**src/rtl/clock_divider_bank.sv**
```systemverilog
// clock_divider_bank
//   Multi-channel programmable clock/tick generator. Each channel divides the
//   system clock into a 50%-duty clock whose half period is active_div+1 cycles
//   and emits a one-cycle tick in every cycle its divided clock toggles.
//   Divisors are written into a per-channel shadow register and reach the live
//   counter only at a terminal count or at start-up, so a divisor change never
//   produces a truncated phase.
//
// Ports
//   clk_i       system clock, all logic on posedge
//   rst_ni      asynchronous active-low reset
//   cfg_we_i    one-cycle divisor write strobe
//   cfg_addr_i  channel index for the write (indices >= NUM_CH are ignored)
//   cfg_div_i   divisor value to write
//   ch_en_i     per-channel run enable (level)
//   clkd_o      divided clock per channel
//   tick_o      one-cycle strobe, high in the cycle clkd_o toggles
//   running_o   high while a channel is in RUN or STOPPING
module clock_divider_bank #(
  parameter int               NUM_CH      = 4,
  parameter int               CNT_W       = 32,
  parameter logic [CNT_W-1:0] DEFAULT_DIV = CNT_W'(25000),
  localparam int              CH_W        = (NUM_CH > 1) ? $clog2(NUM_CH) : 1
) (
  input  logic              clk_i,
  input  logic              rst_ni,
  input  logic              cfg_we_i,
  input  logic [CH_W-1:0]   cfg_addr_i,
  input  logic [CNT_W-1:0]  cfg_div_i,
  input  logic [NUM_CH-1:0] ch_en_i,
  output logic [NUM_CH-1:0] clkd_o,
  output logic [NUM_CH-1:0] tick_o,
  output logic [NUM_CH-1:0] running_o
);

  typedef enum logic [1:0] {
    ST_IDLE = 2'b00,
    ST_RUN  = 2'b01,
    ST_STOP = 2'b10
  } state_t;

  state_t           state_q [NUM_CH];
  state_t           state_d [NUM_CH];
  logic [CNT_W-1:0] ctr_q   [NUM_CH];
  logic [CNT_W-1:0] ctr_d   [NUM_CH];
  logic [CNT_W-1:0] act_q   [NUM_CH];
  logic [CNT_W-1:0] act_d   [NUM_CH];
  logic [CNT_W-1:0] shd_q   [NUM_CH];
  logic [CNT_W-1:0] shd_d   [NUM_CH];
  logic [NUM_CH-1:0] clkd_q, clkd_d;
  logic [NUM_CH-1:0] tick_q, tick_d;
  logic [NUM_CH-1:0] run_q,  run_d;

  // Next-state logic for every channel: shadow write, counting, and run/stop FSM.
  always_comb begin
    logic tc;
    tc = 1'b0;
    for (int i = 0; i < NUM_CH; i++) begin
      state_d[i] = state_q[i];
      ctr_d[i]   = ctr_q[i];
      act_d[i]   = act_q[i];
      shd_d[i]   = shd_q[i];
      clkd_d[i]  = clkd_q[i];
      tick_d[i]  = 1'b0;

      // Out-of-range addresses never match any loop index, so they are dropped.
      if (cfg_we_i && (cfg_addr_i == CH_W'(i))) begin
        shd_d[i] = cfg_div_i;
      end else begin
        shd_d[i] = shd_q[i];
      end

      tc = (state_q[i] != ST_IDLE) && (ctr_q[i] == act_q[i]);

      case (state_q[i])
        ST_IDLE: begin
          ctr_d[i]  = '0;
          clkd_d[i] = 1'b0;
          if (ch_en_i[i]) begin
            state_d[i] = ST_RUN;
            act_d[i]   = shd_q[i];
          end else begin
            state_d[i] = ST_IDLE;
          end
        end

        ST_RUN, ST_STOP: begin
          if (!ch_en_i[i] && !clkd_q[i]) begin
            // Low phase: stopping now cannot shorten a high pulse.
            state_d[i] = ST_IDLE;
            ctr_d[i]   = '0;
          end else begin
            // TC loads the shadow as it stood before this edge, so a write in
            // the TC cycle only applies from the following TC.
            if (tc) begin
              ctr_d[i]  = '0;
              clkd_d[i] = ~clkd_q[i];
              tick_d[i] = 1'b1;
              act_d[i]  = shd_q[i];
            end else begin
              ctr_d[i]  = ctr_q[i] + CNT_W'(1);
            end

            if (ch_en_i[i]) begin
              state_d[i] = ST_RUN;
            end else if (tc) begin
              // High phase just completed with enable low: clkd falls, go idle.
              state_d[i] = ST_IDLE;
            end else begin
              state_d[i] = ST_STOP;
            end
          end
        end

        default: begin
          state_d[i] = ST_IDLE;
          ctr_d[i]   = '0;
          clkd_d[i]  = 1'b0;
        end
      endcase

      run_d[i] = (state_d[i] != ST_IDLE);
    end
  end

  // Channel state registers with asynchronous reset to the idle defaults.
  always_ff @(posedge clk_i or negedge rst_ni) begin
    if (!rst_ni) begin
      for (int i = 0; i < NUM_CH; i++) begin
        state_q[i] <= ST_IDLE;
        ctr_q[i]   <= '0;
        act_q[i]   <= DEFAULT_DIV;
        shd_q[i]   <= DEFAULT_DIV;
      end
      clkd_q <= '0;
      tick_q <= '0;
      run_q  <= '0;
    end else begin
      for (int i = 0; i < NUM_CH; i++) begin
        state_q[i] <= state_d[i];
        ctr_q[i]   <= ctr_d[i];
        act_q[i]   <= act_d[i];
        shd_q[i]   <= shd_d[i];
      end
      clkd_q <= clkd_d;
      tick_q <= tick_d;
      run_q  <= run_d;
    end
  end

  assign clkd_o    = clkd_q;
  assign tick_o    = tick_q;
  assign running_o = run_q;

endmodule
```
**config.mk**
```make
export PLATFORM = ihp-sg13g2
export DESIGN_NAME = clock_divider_bank
export DESIGN_NICKNAME = d
export VERILOG_FILES = /design/src/rtl/clock_divider_bank.sv
export SDC_FILE = /design/constraint.sdc
export NUM_CORES = 1
export LEC_CHECK = 0
export BUFFER_PORTS_ARGS = -buffer_cell sg13g2_buf_2
export CAP_MARGIN = 20
export CORE_MARGIN = 22
export CORE_UTILIZATION = 50
export DETAILED_ROUTE_END_ITERATION = 16
export PLACE_DENSITY_LB_ADDON = 0.12
export REMOVE_ABC_BUFFERS = 1
export SYNTH_ARGS = -nofsm -noshare
export SYNTH_HDL_FRONTEND = slang
export SYNTH_SLANG_ARGS = --single-unit
```
**constraint.sdc**
```tcl
create_clock -name clk_i -period 1.9 [get_ports clk_i]
set_input_delay 0.38 -clock clk_i [delete_from_list [all_inputs] [get_ports clk_i]]
set_output_delay 0.38 -clock clk_i [all_outputs]
set_load 0.01 [all_outputs]
```
# After elaboration in Yosys (flattened, before gate mapping)
# Index checks and enable logic that the tools add are counted.
# word_totals
reg_bits,404
latchBits,0
ram_bits,0
romBits,0
inputBits,41
out_inout_bits,12
word_cells,178
memories,0
# classes
add_sub_neg,4
multipliers,0
n_div,0
order_cmp,0
n_eq_ne,27
shifts,0
mux,72
bitwise_logic,4
reduce_logical,49
# ops
cell,count
$mux 32,24
$pmux 32 s2,4
$add 32x1->32 const B,4
$eq 32x32->1,4
$mux 1,28
$mux 2,12
$ne 2x2->1 const B,12
$reduce_bool 2->1,12
$pmux 2 s2,4
$reduce_and 4->1,4
$eq 2x2->1 const B,6
$logic_and 1x1->1,12
$eq 2x1->1 const B,5
$logic_not 2->1,5
$logic_not 1->1,8
$reduce_and 2->1,4
$reduce_or 2->1,4
$not 1->1,4

# Depth between registers and ports, before layout
# Gate-level depths: netlist of run 1.
# depth
word_depth,7
depth_mapped,10
ltp_nobuf,6

# Least setup slack after synthesis of run 1
# Ideal clock, no wire load.
# synth_timing
path_kind,register to register
startpoint,register ctr_q[96] (netlist bit)
endpoint,register act_q[115] (netlist bit)
setup_ns,0.122
arrival_ns,1.305
required_time_ns,1.778
slack_ns,0.474
path_stages_with_launch,10
path_buffers,3
synth_period_minus_slack_ns,1.426
cell_sequence,dfrbpq_1 > buf_8 > xnor2_1 > nand4_1 > nor4_2 > nand4_1 > o21ai_1 > buf_8 > buf_16 > mux2_1
# synth_between
elab_chain_len,4
# synth_lines
element,line,source
from (decl),44,logic [CNT_W-1:0] ctr_q [NUM_CH];
"from (signal, indexed assignment)",141,ctr_q[i] <= ctr_d[i];
$eq 32x32->1,73,tc = (state_q[i] != ST_IDLE) && (ctr_q[i] == act_q[i]);
$logic_and 1x1->1,73,
$ne 2x2->1 (no source line),--,
$reduce_and 4->1 (no source line),--,
"to (signal, indexed assignment)",142,act_q[i] <= act_d[i];
to (decl),46,logic [CNT_W-1:0] act_q [NUM_CH];
# No other way between the ends.
# A chain may end at the register's enable or synchronous reset.

# Worst setup path after layout of run 1
# layout_timing
startpoint,register ctr_q[96] (netlist bit)
endpoint,register act_q[97] (netlist bit)
# Same word-level chain as after synthesis.

==> run summary, run 1 <==
total power: 22.7 mW
CP max stage cell: dfrbpq_1
RSZ-0062 raised after global routing: no
die height: 302 µm
die area: 91400 µm²
post-synth top area share: 59.3%
final hold vios: 0
Data arrival, critical path: 1.99 ns
Num CTS Buffers: 60
Starting Density: 50.3%
post-detailed-route count of antenna-violating nets: 0
Setup crit end: act_q[97]
1st-iter DRT viols: 493
wire per inst: 33.6 µm
H-tree Lvls: 3
Netlist cell types: 36
Commonest cells post-synth: 404 x dfrbpq_1, 231 x mux2_1, 153 x nor2_1
XOR/XNOR Fraction of Synth Area: 10.4%
DRC: 0
Placed Instance Area: 33800 µm²
synth warn: 1
Clock Pin Slew Worst Setup and Hold Paths: 0.03 ns
Final setup viols: 0
Clock Path Buffers: 3
Max stage delay on crit path: 0.24 ns
pwr/cell area: 619 nW/µm²
crit path time final: 1.77 ns
WHS: 0.178 ns
Core Region: 66400 µm²
multiplexer area fraction after synthesis: 12.7%
placed insts: 1603
Mapped Area: 33400 µm²
Syn Inst Count: 1510
cells along the critical path: xnor2_1 -> nand4_1 -> nor4_2 -> nand4_1 -> o21ai_1 -> buf_2 -> buf_2 -> mux2_2
Final period util: 93.2%
num rows: 68
CP bufs+invs: 2
reg-to-reg critical path startpoint: ctr_q[96]
cell area after layout: 36600 µm²
Simple-Gate Fraction of Synth Area: 12.0%
Avg Inst Size Synth: 22.1 µm²
crit-path max FO: 8
die width: 302 µm
Tap Count: 0
largest net degree at the start of global routing: 9
vias per std cell: 6.50
grt total ovfl: 0
max_cap viols: 0
delay-heaviest family, CP: simple AND/OR/NAND/NOR gates
Max rail drop VDD: 14.4 mV
worst slew pin tran: 0.457 ns
CP endpoint kind: flop
CTS tree: built
Final Routed Wirelength: 56.0 mm
Critical R2R Capture: act_q[97]
Final Max Tran Viols: 0
max-fanout violation count: 0
DP HPWL: 41.8 mm
top post-synthesis cells by area: dfrbpq_1 59%, mux2_1 13%, xnor2_1 5.6%, xor2_1 4.8%, nor2_1 3.3%
routability congestion estimate: 0.485
Synth area leader: dfrbpq_1
antenna violations before repair: 0
Min-Delay Path Class: input port to flop
Crit path depth: 8
maximum operating frequency: 0.565 GHz
outcome: completed
Leak Pwr: 2110 nW
CP startpoint kind: flop
worst skew pair latency: 0.35 ns
GRT Total Usage: 7.99%
Pre-antenna DRT Iters: 5
max_slew headroom: 81.8%
register area share after synthesis: 59.3%
# fillers: 3379
utilization after layout: 55.2%
share of cells above drive strength 1: 9.83%
number of cells on the worst reg-to-reg path: 8
Post-CTS Setup Repair Bufs: 0
area grow syn2layout: 9.67%
Final #Nets: 1706
first-pass GRT wire length: 85.8 mm
WS Path Type: flop to flop
I/O pin cnt: 53
worst path required time: 2.12 ns
Yosys reg bits: 404
PortBufs: 52
CTS Sinks: 404
Worst R2R Setup Slack: 0.13 ns
main combinational cell family by area after synthesis: multiplexers
Final Non-Filler Cells: 1669
n_diodes: 0
most common cell in the netlist: dfrbpq_1
via count: 10.9k
compound-gate portion of the synthesized area: 1.51%
root buf cell: buf_8
top_reg_cell synth: dfrbpq_1
CP startpoint: ctr_q[96]
vias in the first global route: 11.8k
setup skew after layout: 0.0136 ns
## placed cells by master, fill, tap and decap left out, types with 2 or more instances in the layout
master    netlist  layout
dfrbpq_1      404     404
mux2_1        231     231
nor2_1        153     153
xnor2_1       129     129
buf_1          33     113
xor2_1        111     111
buf_2          50      74
nand2_1        72      72
nand4_1        57      57
buf_16          3      56
nand3_1        46      46
inv_1          35      35
o21ai_1        29      29
nand2b_1       21      21
and4_1         18      18
and2_1         16      16
nor4_1         15      15
nor3_1         12      12
buf_8          11      11
nor2b_1        10      10
a21oi_1         8       8
and3_1          8       8
buf_4           7       8
a21o_1          7       7
nor4_2          6       6
a221oi_1        2       2
or4_1           2       2
or2_1           2       2
nor3_2          2       2
a22oi_1         2       2
a21oi_2         2       2
mux2_2          2       2
## worst reg2reg max path: cells and delay by family, from the launching register on
kind | cells | stage delay [ns]
compound gates | 1 | 0.19
xor+xnor | 1 | 0.13
buf+inv | 2 | 0.35
flops | 1 | 0.24
mux | 1 | 0.21
simple gates | 3 | 0.54
## timing repair
item	CTS	global route
gates resized for setup	0	2
endpoints found under the setup margin	0	7
hold buffers	0	0
## sequential cells by signal, indices dropped and copies added, names as in the netlist
signal     count
act_q        128
shd_q        128
state_q        8
ctr_q        128
tick_o         4
running_o      4
clkd_o         4
## layer usage
layer / track usage [%] / vias to the layer above / wire, µm
Metal1: - / 5729 / -
Metal2: 19.5 / 5038 / 30100
Metal3: 13.1 / 81 / 25400
Metal4: 0.0558 / 2 / 520
Metal5: 0 / - / 7
## worst min-delay path by stage
| stage | start | end | slack (ns) | cells after the start |
|---|---|---|---|---|
| after global placement | shd_q[39] | shd_q[39] | 0.27 | 2 |
| after global routing | ch_en_i[1] | state_q[5] | 0.14 | 2 |
| after CTS | ch_en_i[1] | state_q[5] | 0.14 | 2 |
| after floorplan | shd_q[35] | shd_q[35] | 0.26 | 2 |
| final | ch_en_i[1] | state_q[5] | 0.18 | 2 |
| after detailed placement | shd_q[110] | shd_q[110] | 0.28 | 2 |
## power by group
group	switching (mW)	internal [mW]	total (mW)
clock	2.44	4.60	7.04
combinational	0.708	1.05	1.76
sequential	0.642	13.2	13.9
total	3.79	18.9	22.7
## final cells by class
class                   instances  area [µm²]  area share [%]
flip-flops and latches        404       19800            54.1
multi-input cells             967       12200            33.4
clock buffers                  65        2750            7.52
repair buffers                197        1650            4.52
inverters                      35         191           0.520
clock inverters                 1        10.9          0.0297
## logic make-up (layout without fill, tap and decap cells)
| kind of cell | count (synthesis) | count (layout) |
|---|---|---|
| buf+inv | 139 | 298 |
| compound gates | 50 | 50 |
| mux | 233 | 233 |
| simple gates | 444 | 444 |
| xor+xnor | 240 | 240 |
| flops | 404 | 404 |
## metrics by stage
step	setup TNS (ns)	setup WS [ns]
after floorplan	-19.28	-0.640
after global placement	0	0.159
after detailed placement	0	0.126
after CTS	0	0.133
after global routing	0	0.00130
final	0	0.129
No activity file was read; power rests on OpenSTA's default activity.
==> run 2, diff against run 1 <==
- BUFFER_PORTS_ARGS: -buffer_cell sg13g2_buf_2 -> default
- CTS_CLUSTER_DIAMETER: default -> 100
- DONT_BUFFER_PORTS: default -> 1
- SLEW_MARGIN: default -> 10
==> run 2 against run 1 <==
  * Non-clock buffer count down 116
  * Fmax increased by 3.7%
  * Total power shrank 1.1%
  * Worst hold slack worse by 0.084 ns
  * Sequential power is essentially flat
  * Via count shrank 4.4%
  * Combinational power is 14% lower
  * Die area is the same
  * Largest cell class unchanged
  * Critical path type unchanged
==> run summary, run 2 (synthesized netlist as in run 1, its figures left out) <==
Max rail drop VDD: 14.9 mV (+2.8%)
outcome: completed
die height: 302 µm (unchanged)
CP max stage cell: dfrbpq_1
area grow syn2layout: 6.71%
PortBufs: 0 (-100%)
die area: 91400 µm² (unchanged)
crit-path max FO: 8 (unchanged)
max-fanout violation count: 0 (unchanged)
CP startpoint kind: flop
post-detailed-route count of antenna-violating nets: 0 (unchanged)
num rows: 68 (unchanged)
Final setup viols: 0 (unchanged)
n_diodes: 0 (unchanged)
Final Routed Wirelength: 54.4 mm (-3.0%)
Starting Density: 50.3% (unchanged)
1st-iter DRT viols: 525 (+6.5%)
root buf cell: buf_8
max_slew headroom: 78.8% (-3.0 points)
I/O pin cnt: 53 (unchanged)
Final period util: 89.9% (-3.3 points)
# fillers: 3344 (-1.0%)
Clock Pin Slew Worst Setup and Hold Paths: 0.03 ns (about the same)
max_cap viols: 0 (unchanged)
highest-count cells in the layout ignoring fill and taps: 404 x dfrbpq_1, 231 x mux2_1, 153 x nor2_1
vias per std cell: 6.68 (+2.8%)
RSZ-0062 raised after global routing: no
multi-input combinational cell area: 12200 µm² (about the same)
CTS Sinks: 404 (unchanged)
register cell area after layout: 19800 µm² (unchanged)
CP endpoint kind: flop
Num CTS Buffers: 60 (unchanged)
Min-Delay Path Class: input port to flop
top flop regs: act_q (128), ctr_q (128), shd_q (128)
CTS tree: built
die width: 302 µm (unchanged)
via count: 10.4k (-4.4%)
grt total ovfl: 0 (unchanged)
largest net degree at the start of global routing: 405 (+396)
DRC: 0 (unchanged)
routability congestion estimate: 0.480 (-0.89%)
Post-CTS Setup Repair Bufs: 0 (unchanged)
worst slew pin tran: 0.533 ns (+0.0761 ns)
delay-heaviest family, CP: simple AND/OR/NAND/NOR gates
Data arrival, critical path: 1.93 ns (-0.06 ns)
wire per inst: 35.0 µm (+4.3%)
CP bufs+invs: 2 (unchanged)
Leak Pwr: 2180 nW (+3.3%)
first-pass GRT wire length: 82.3 mm (-4.1%)
hold_buf cts: 0 (unchanged)
Tap Count: 0 (unchanged)
Core Region: 66400 µm² (unchanged)
Pre-antenna DRT Iters: 4 (-1)
worst skew pair latency: 0.34 ns (about the same)
pwr/cell area: 629 nW/µm² (+1.7%)
commonest non-fill, non-tap cell in the layout: dfrbpq_1
Final Max Tran Viols: 0 (unchanged)
Clock Path Buffers: 3 (unchanged)
Max stage delay on crit path: 0.26 ns (+0.02 ns)
vias in the first global route: 11.1k (-5.3%)
DP HPWL: 37.7 mm (-9.8%)
utilization after layout: 53.7% (-1.5 points)
GRT Total Usage: 7.72% (-0.27 points)
setup skew after layout: 0.0133 ns (-0.000282 ns)
final hold vios: 0 (unchanged)
antenna violations before repair: 0 (unchanged)
WHS: 0.0945 ns (-0.0839 ns)
maximum operating frequency: 0.585 GHz (+3.7%)
total power: 22.4 mW (-1.1%)
WS Path Type: flop to flop
cells along the critical path: xnor2_1 -> nand4_1 -> nor3_1 -> nand4_1 -> o21ai_1 -> buf_2 -> buf_2 -> mux2_2
worst path required time: 2.13 ns (about the same)
crit path time final: 1.71 ns (-0.0632 ns)
share of cells above drive strength 1: 6.37% (-3.5 points)
Final #Nets: 1590 (-6.8%)
H-tree Lvls: 3 (unchanged)
[run 2: cell types whose count changed in the layout (fill, tap and decap cells not counted)]
| cell | change |
|---|---|
| a21o_1 | -1 |
| a21o_2 | +1 |
| buf_1 | -50 |
| buf_2 | -61 |
| buf_4 | -5 |
[run 2: final timing paths]
kind | endpoint | startpoint | slack, ns | cells after the start
max | act_q[97] | ctr_q[113] | 0.19 | 8
min | state_q[7] | ch_en_i[0] | 0.09 | 1
max reg2reg | act_q[97] | ctr_q[113] | 0.19 | 8
min reg2reg | shd_q[39] | shd_q[39] | 0.28 | 2
max in group asynchronous | ctr_q[70] | rst_ni | 1.32 | 0
min in group asynchronous | running_o[0] | rst_ni | 0.21 | 0
[run 2: what timing repair did]
action | CTS | global route
hold endpoints to repair | 0 | 0
setup endpoints to repair | 0 | 16
resized for setup | 0 | 3
[run 2: final cells by class]
type | instances | share of cell area, %
repair buffers | 81 | 1.87
inverters | 35 | 0.535
clock inverters | 1 | 0.0306
clock buffers | 65 | 7.73
multi-input cells | 967 | 34.3
flip-flops and latches | 404 | 55.6
[run 2: power by group]
| group | internal, mW | switching, mW | total, mW |
|---|---|---|---|
| logic | 0.999 | 0.519 | 1.52 |
| registers | 13.2 | 0.626 | 13.8 |
| clock network | 4.60 | 2.45 | 7.05 |
| total | 18.8 | 3.60 | 22.4 |
[run 2: per-layer routing]
metal | vias to the layer above | track usage (%) | share of wire, % | wire length (µm)
Metal3 | 82 | 12.7 | 46 | 24900
Metal4 | 0 | 0.0325 | 1.5 | 838
Metal1 | 5487 | - | - | -
Metal5 | - | 0 | 0 | 0
Metal2 | 4806 | 18.7 | 53 | 28600
[run 2: metrics by stage]
| stage | worst slack (ns) | cells | TNS, ns | instance area (µm²) |
|---|---|---|---|---|
| finish | 0.192 | 1553 | 0 | 35600 |
| global placement | 0.147 | 1487 | 0 | 32900 |
| global route | 0.0754 | 1553 | 0 | 35600 |
| floorplan | -0.640 | 1406 | -19.28 | 32200 |
| detailed placement | 0.0861 | 1487 | 0 | 32900 |
| CTS | 0.0705 | 1553 | 0 | 35600 |
==> run 3, diff against run 2 <==
- RECOVER_POWER: default -> 50
==> run 3 against run 2 <==
  * Final cell count did not move
  * Count of clock-buffer cells in the layout did not move
  * Sequential share of layout area barely moved
  * Utilization barely moved
  * Routed wire length barely moved
  * Critical path type unchanged
  * Highest routed layer unchanged
==> run summary, run 3 (synthesized netlist as in run 1, its figures left out) <==
outcome: completed
net switching power: 3.60 mW (about the same)
area grow syn2layout: 6.67% (about the same)
Critical R2R Capture: act_q[97]
max-fanout violation count: 0 (unchanged)
Max stage delay on crit path: 0.26 ns (about the same)
worst slew pin tran: 0.528 ns (-0.00468 ns)
CTS Sinks: 404 (unchanged)
CP startpoint kind: flop
pwr/cell area: 629 nW/µm² (about the same)
highest-count cells in the layout ignoring fill and taps: 404 x dfrbpq_1, 231 x mux2_1, 153 x nor2_1
die area: 91400 µm² (unchanged)
root buf cell: buf_8
crit-path max FO: 8 (unchanged)
Leak Pwr: 2180 nW (about the same)
Final setup viols: 0 (unchanged)
setup skew after layout: 0.0132 ns (-0.0000580 ns)
cells along the critical path: xnor2_1 -> nand4_1 -> nor3_1 -> nand4_1 -> o21ai_1 -> buf_2 -> buf_2 -> mux2_2
Final period util: 90.2% (+0.27 points)
switching share of power: 16.1% (about the same)
total power: 22.4 mW (about the same)
CP endpoint kind: flop
Max rail drop VDD: 14.9 mV (+0.43%)
DP HPWL: 37.7 mm (unchanged)
Clock Path Buffers: 3 (unchanged)
Data arrival, critical path: 1.94 ns (about the same)
die width: 302 µm (unchanged)
Tap Count: 0 (unchanged)
vias per std cell: 6.68 (about the same)
num rows: 68 (unchanged)
utilization after layout: 53.7% (about the same)
CTS tree: built
grt total ovfl: 0 (unchanged)
CP max stage cell: dfrbpq_1
via count: 10.4k (+0.058%)
crit path time final: 1.71 ns (+0.00520 ns)
worst path required time: 2.12 ns (about the same)
CP startpoint: ctr_q[113]
wire per inst: 35.0 µm (about the same)
antenna violations before repair: 0 (unchanged)
vias in the first global route: 11.1k (unchanged)
Comb pwr share: 6.8% (about the same)
commonest non-fill, non-tap cell in the layout: dfrbpq_1
cell area after layout: 35600 µm² (about the same)
Final Routed Wirelength: 54.4 mm (about the same)
HP Start: ch_en_i[0]
first-pass GRT wire length: 82.3 mm (unchanged)
I/O pin cnt: 53 (unchanged)
Placed Instance Area: 32900 µm² (unchanged)
Final Non-Filler Cells: 1553 (unchanged)
placed insts: 1487 (unchanged)
final hold vios: 0 (unchanged)
largest net degree at the start of global routing: 405 (unchanged)
hold_buf cts: 0 (unchanged)
Clock Pin Slew Worst Setup and Hold Paths: 0.03 ns (about the same)
WHS: 0.0951 ns (+0.000576 ns)
H-tree Lvls: 3 (unchanged)
post-place setup slack: 0.0861 ns (unchanged)
fin worst setup slack: 0.187 ns (-0.00520 ns)
GRT Total Usage: 7.72% (unchanged)
Clk pwr share: 31.5% (about the same)
reg-to-reg critical path startpoint: ctr_q[113]
die height: 302 µm (unchanged)
Reg power frac: 61.8% (about the same)
Pre-antenna DRT Iters: 4 (unchanged)
end of the worst hold path: state_q[7]
WS Path Type: flop to flop
Num CTS Buffers: 60 (unchanged)
DRC: 0 (unchanged)
maximum operating frequency: 0.584 GHz (-0.30%)
worst skew pair latency: 0.34 ns (about the same)
share of cells above drive strength 1: 6.12% (-0.26 points)
Core Region: 66400 µm² (unchanged)
Metal4 wire length: 1.05 mm (+25%)
n_diodes: 0 (unchanged)
RSZ-0062 raised after global routing: no
Min-Delay Path Class: input port to flop
top flop regs: act_q (128), ctr_q (128), shd_q (128)
PortBufs: 0 (unchanged)
WHS Path Cells: 1 (unchanged)
post-detailed-route count of antenna-violating nets: 0 (unchanged)
max_slew headroom: 78.9% (+0.19 points)
Final #Nets: 1590 (unchanged)
number of cells on the worst reg-to-reg path: 8 (unchanged)
Power Internal: 18.8 mW (about the same)
Metal3 wire len: 24.9 mm (about the same)
max_cap viols: 0 (unchanged)
1st-iter DRT viols: 550 (+4.8%)
Final Max Tran Viols: 0 (unchanged)
Starting Density: 50.3% (unchanged)
Metal2 wire length: 28.4 mm (-0.75%)
routability congestion estimate: 0.480 (unchanged)
Worst R2R Setup Slack: 0.19 ns (about the same)
Fin Setup TNS: 0 ns (unchanged)
==> run 3: cell count changes in the layout (fill, tap and decap cells not counted) <==
| cell | previous run | this run |
|---|---|---|
| buf_1 | 63 | 67 |
| buf_2 | 13 | 10 |
| buf_4 | 3 | 2 |
==> run 3: power groups by stage <==
stage	logic, mW	clock network, mW	registers [mW]
2_1_floorplan	1.31	0	13.7
3_3_place_gp	1.50	0	14.0
3_5_place_dp	1.53	0	14.0
4_1_cts	1.52	7.13	13.9
5_1_grt	1.68	7.43	14.0
6_report	1.52	7.05	13.8
==> run 3: repair_timing <==
item	in CTS	in global routing
setup endpoints to repair	0	16
resized for setup	0	3
setup buffers	0	0
==> run 3: per-layer routing <==
layer / up-vias / part of all wire [%] / global-route usage, %
Metal5: - / 0 / 0
Metal1: 5485 / - / -
Metal4: 0 / 1.9 / 0.0325
Metal3: 90 / 46 / 12.7
Metal2: 4806 / 52 / 18.7
==> run 3: layout make-up <==
type,instances,area [µm²]
timing repair buffer,81,653
clock buffer,65,2750
multi-input combinational,967,12200
sequential,404,19800
clock inverter,1,10.9
fill,3346,30800
inverter,35,191
==> run 3: worst max path at each step <==
stage                     end
floorplan           act_q[96]
detailed placement   act_q[1]
global route        act_q[97]
global placement    act_q[21]
finish              act_q[97]
CTS                  act_q[1]
==> run 3: worst max-delay path: cells and delay by family, from the launching register on <==
family | cells | cell delay, ns
DFF | 1 | 0.26
buffers and inverters | 2 | 0.35
AOI/OAI and AO/OA | 1 | 0.17
and+or+nand+nor | 3 | 0.49
muxes | 1 | 0.20
xor gates and xnor gates | 1 | 0.13
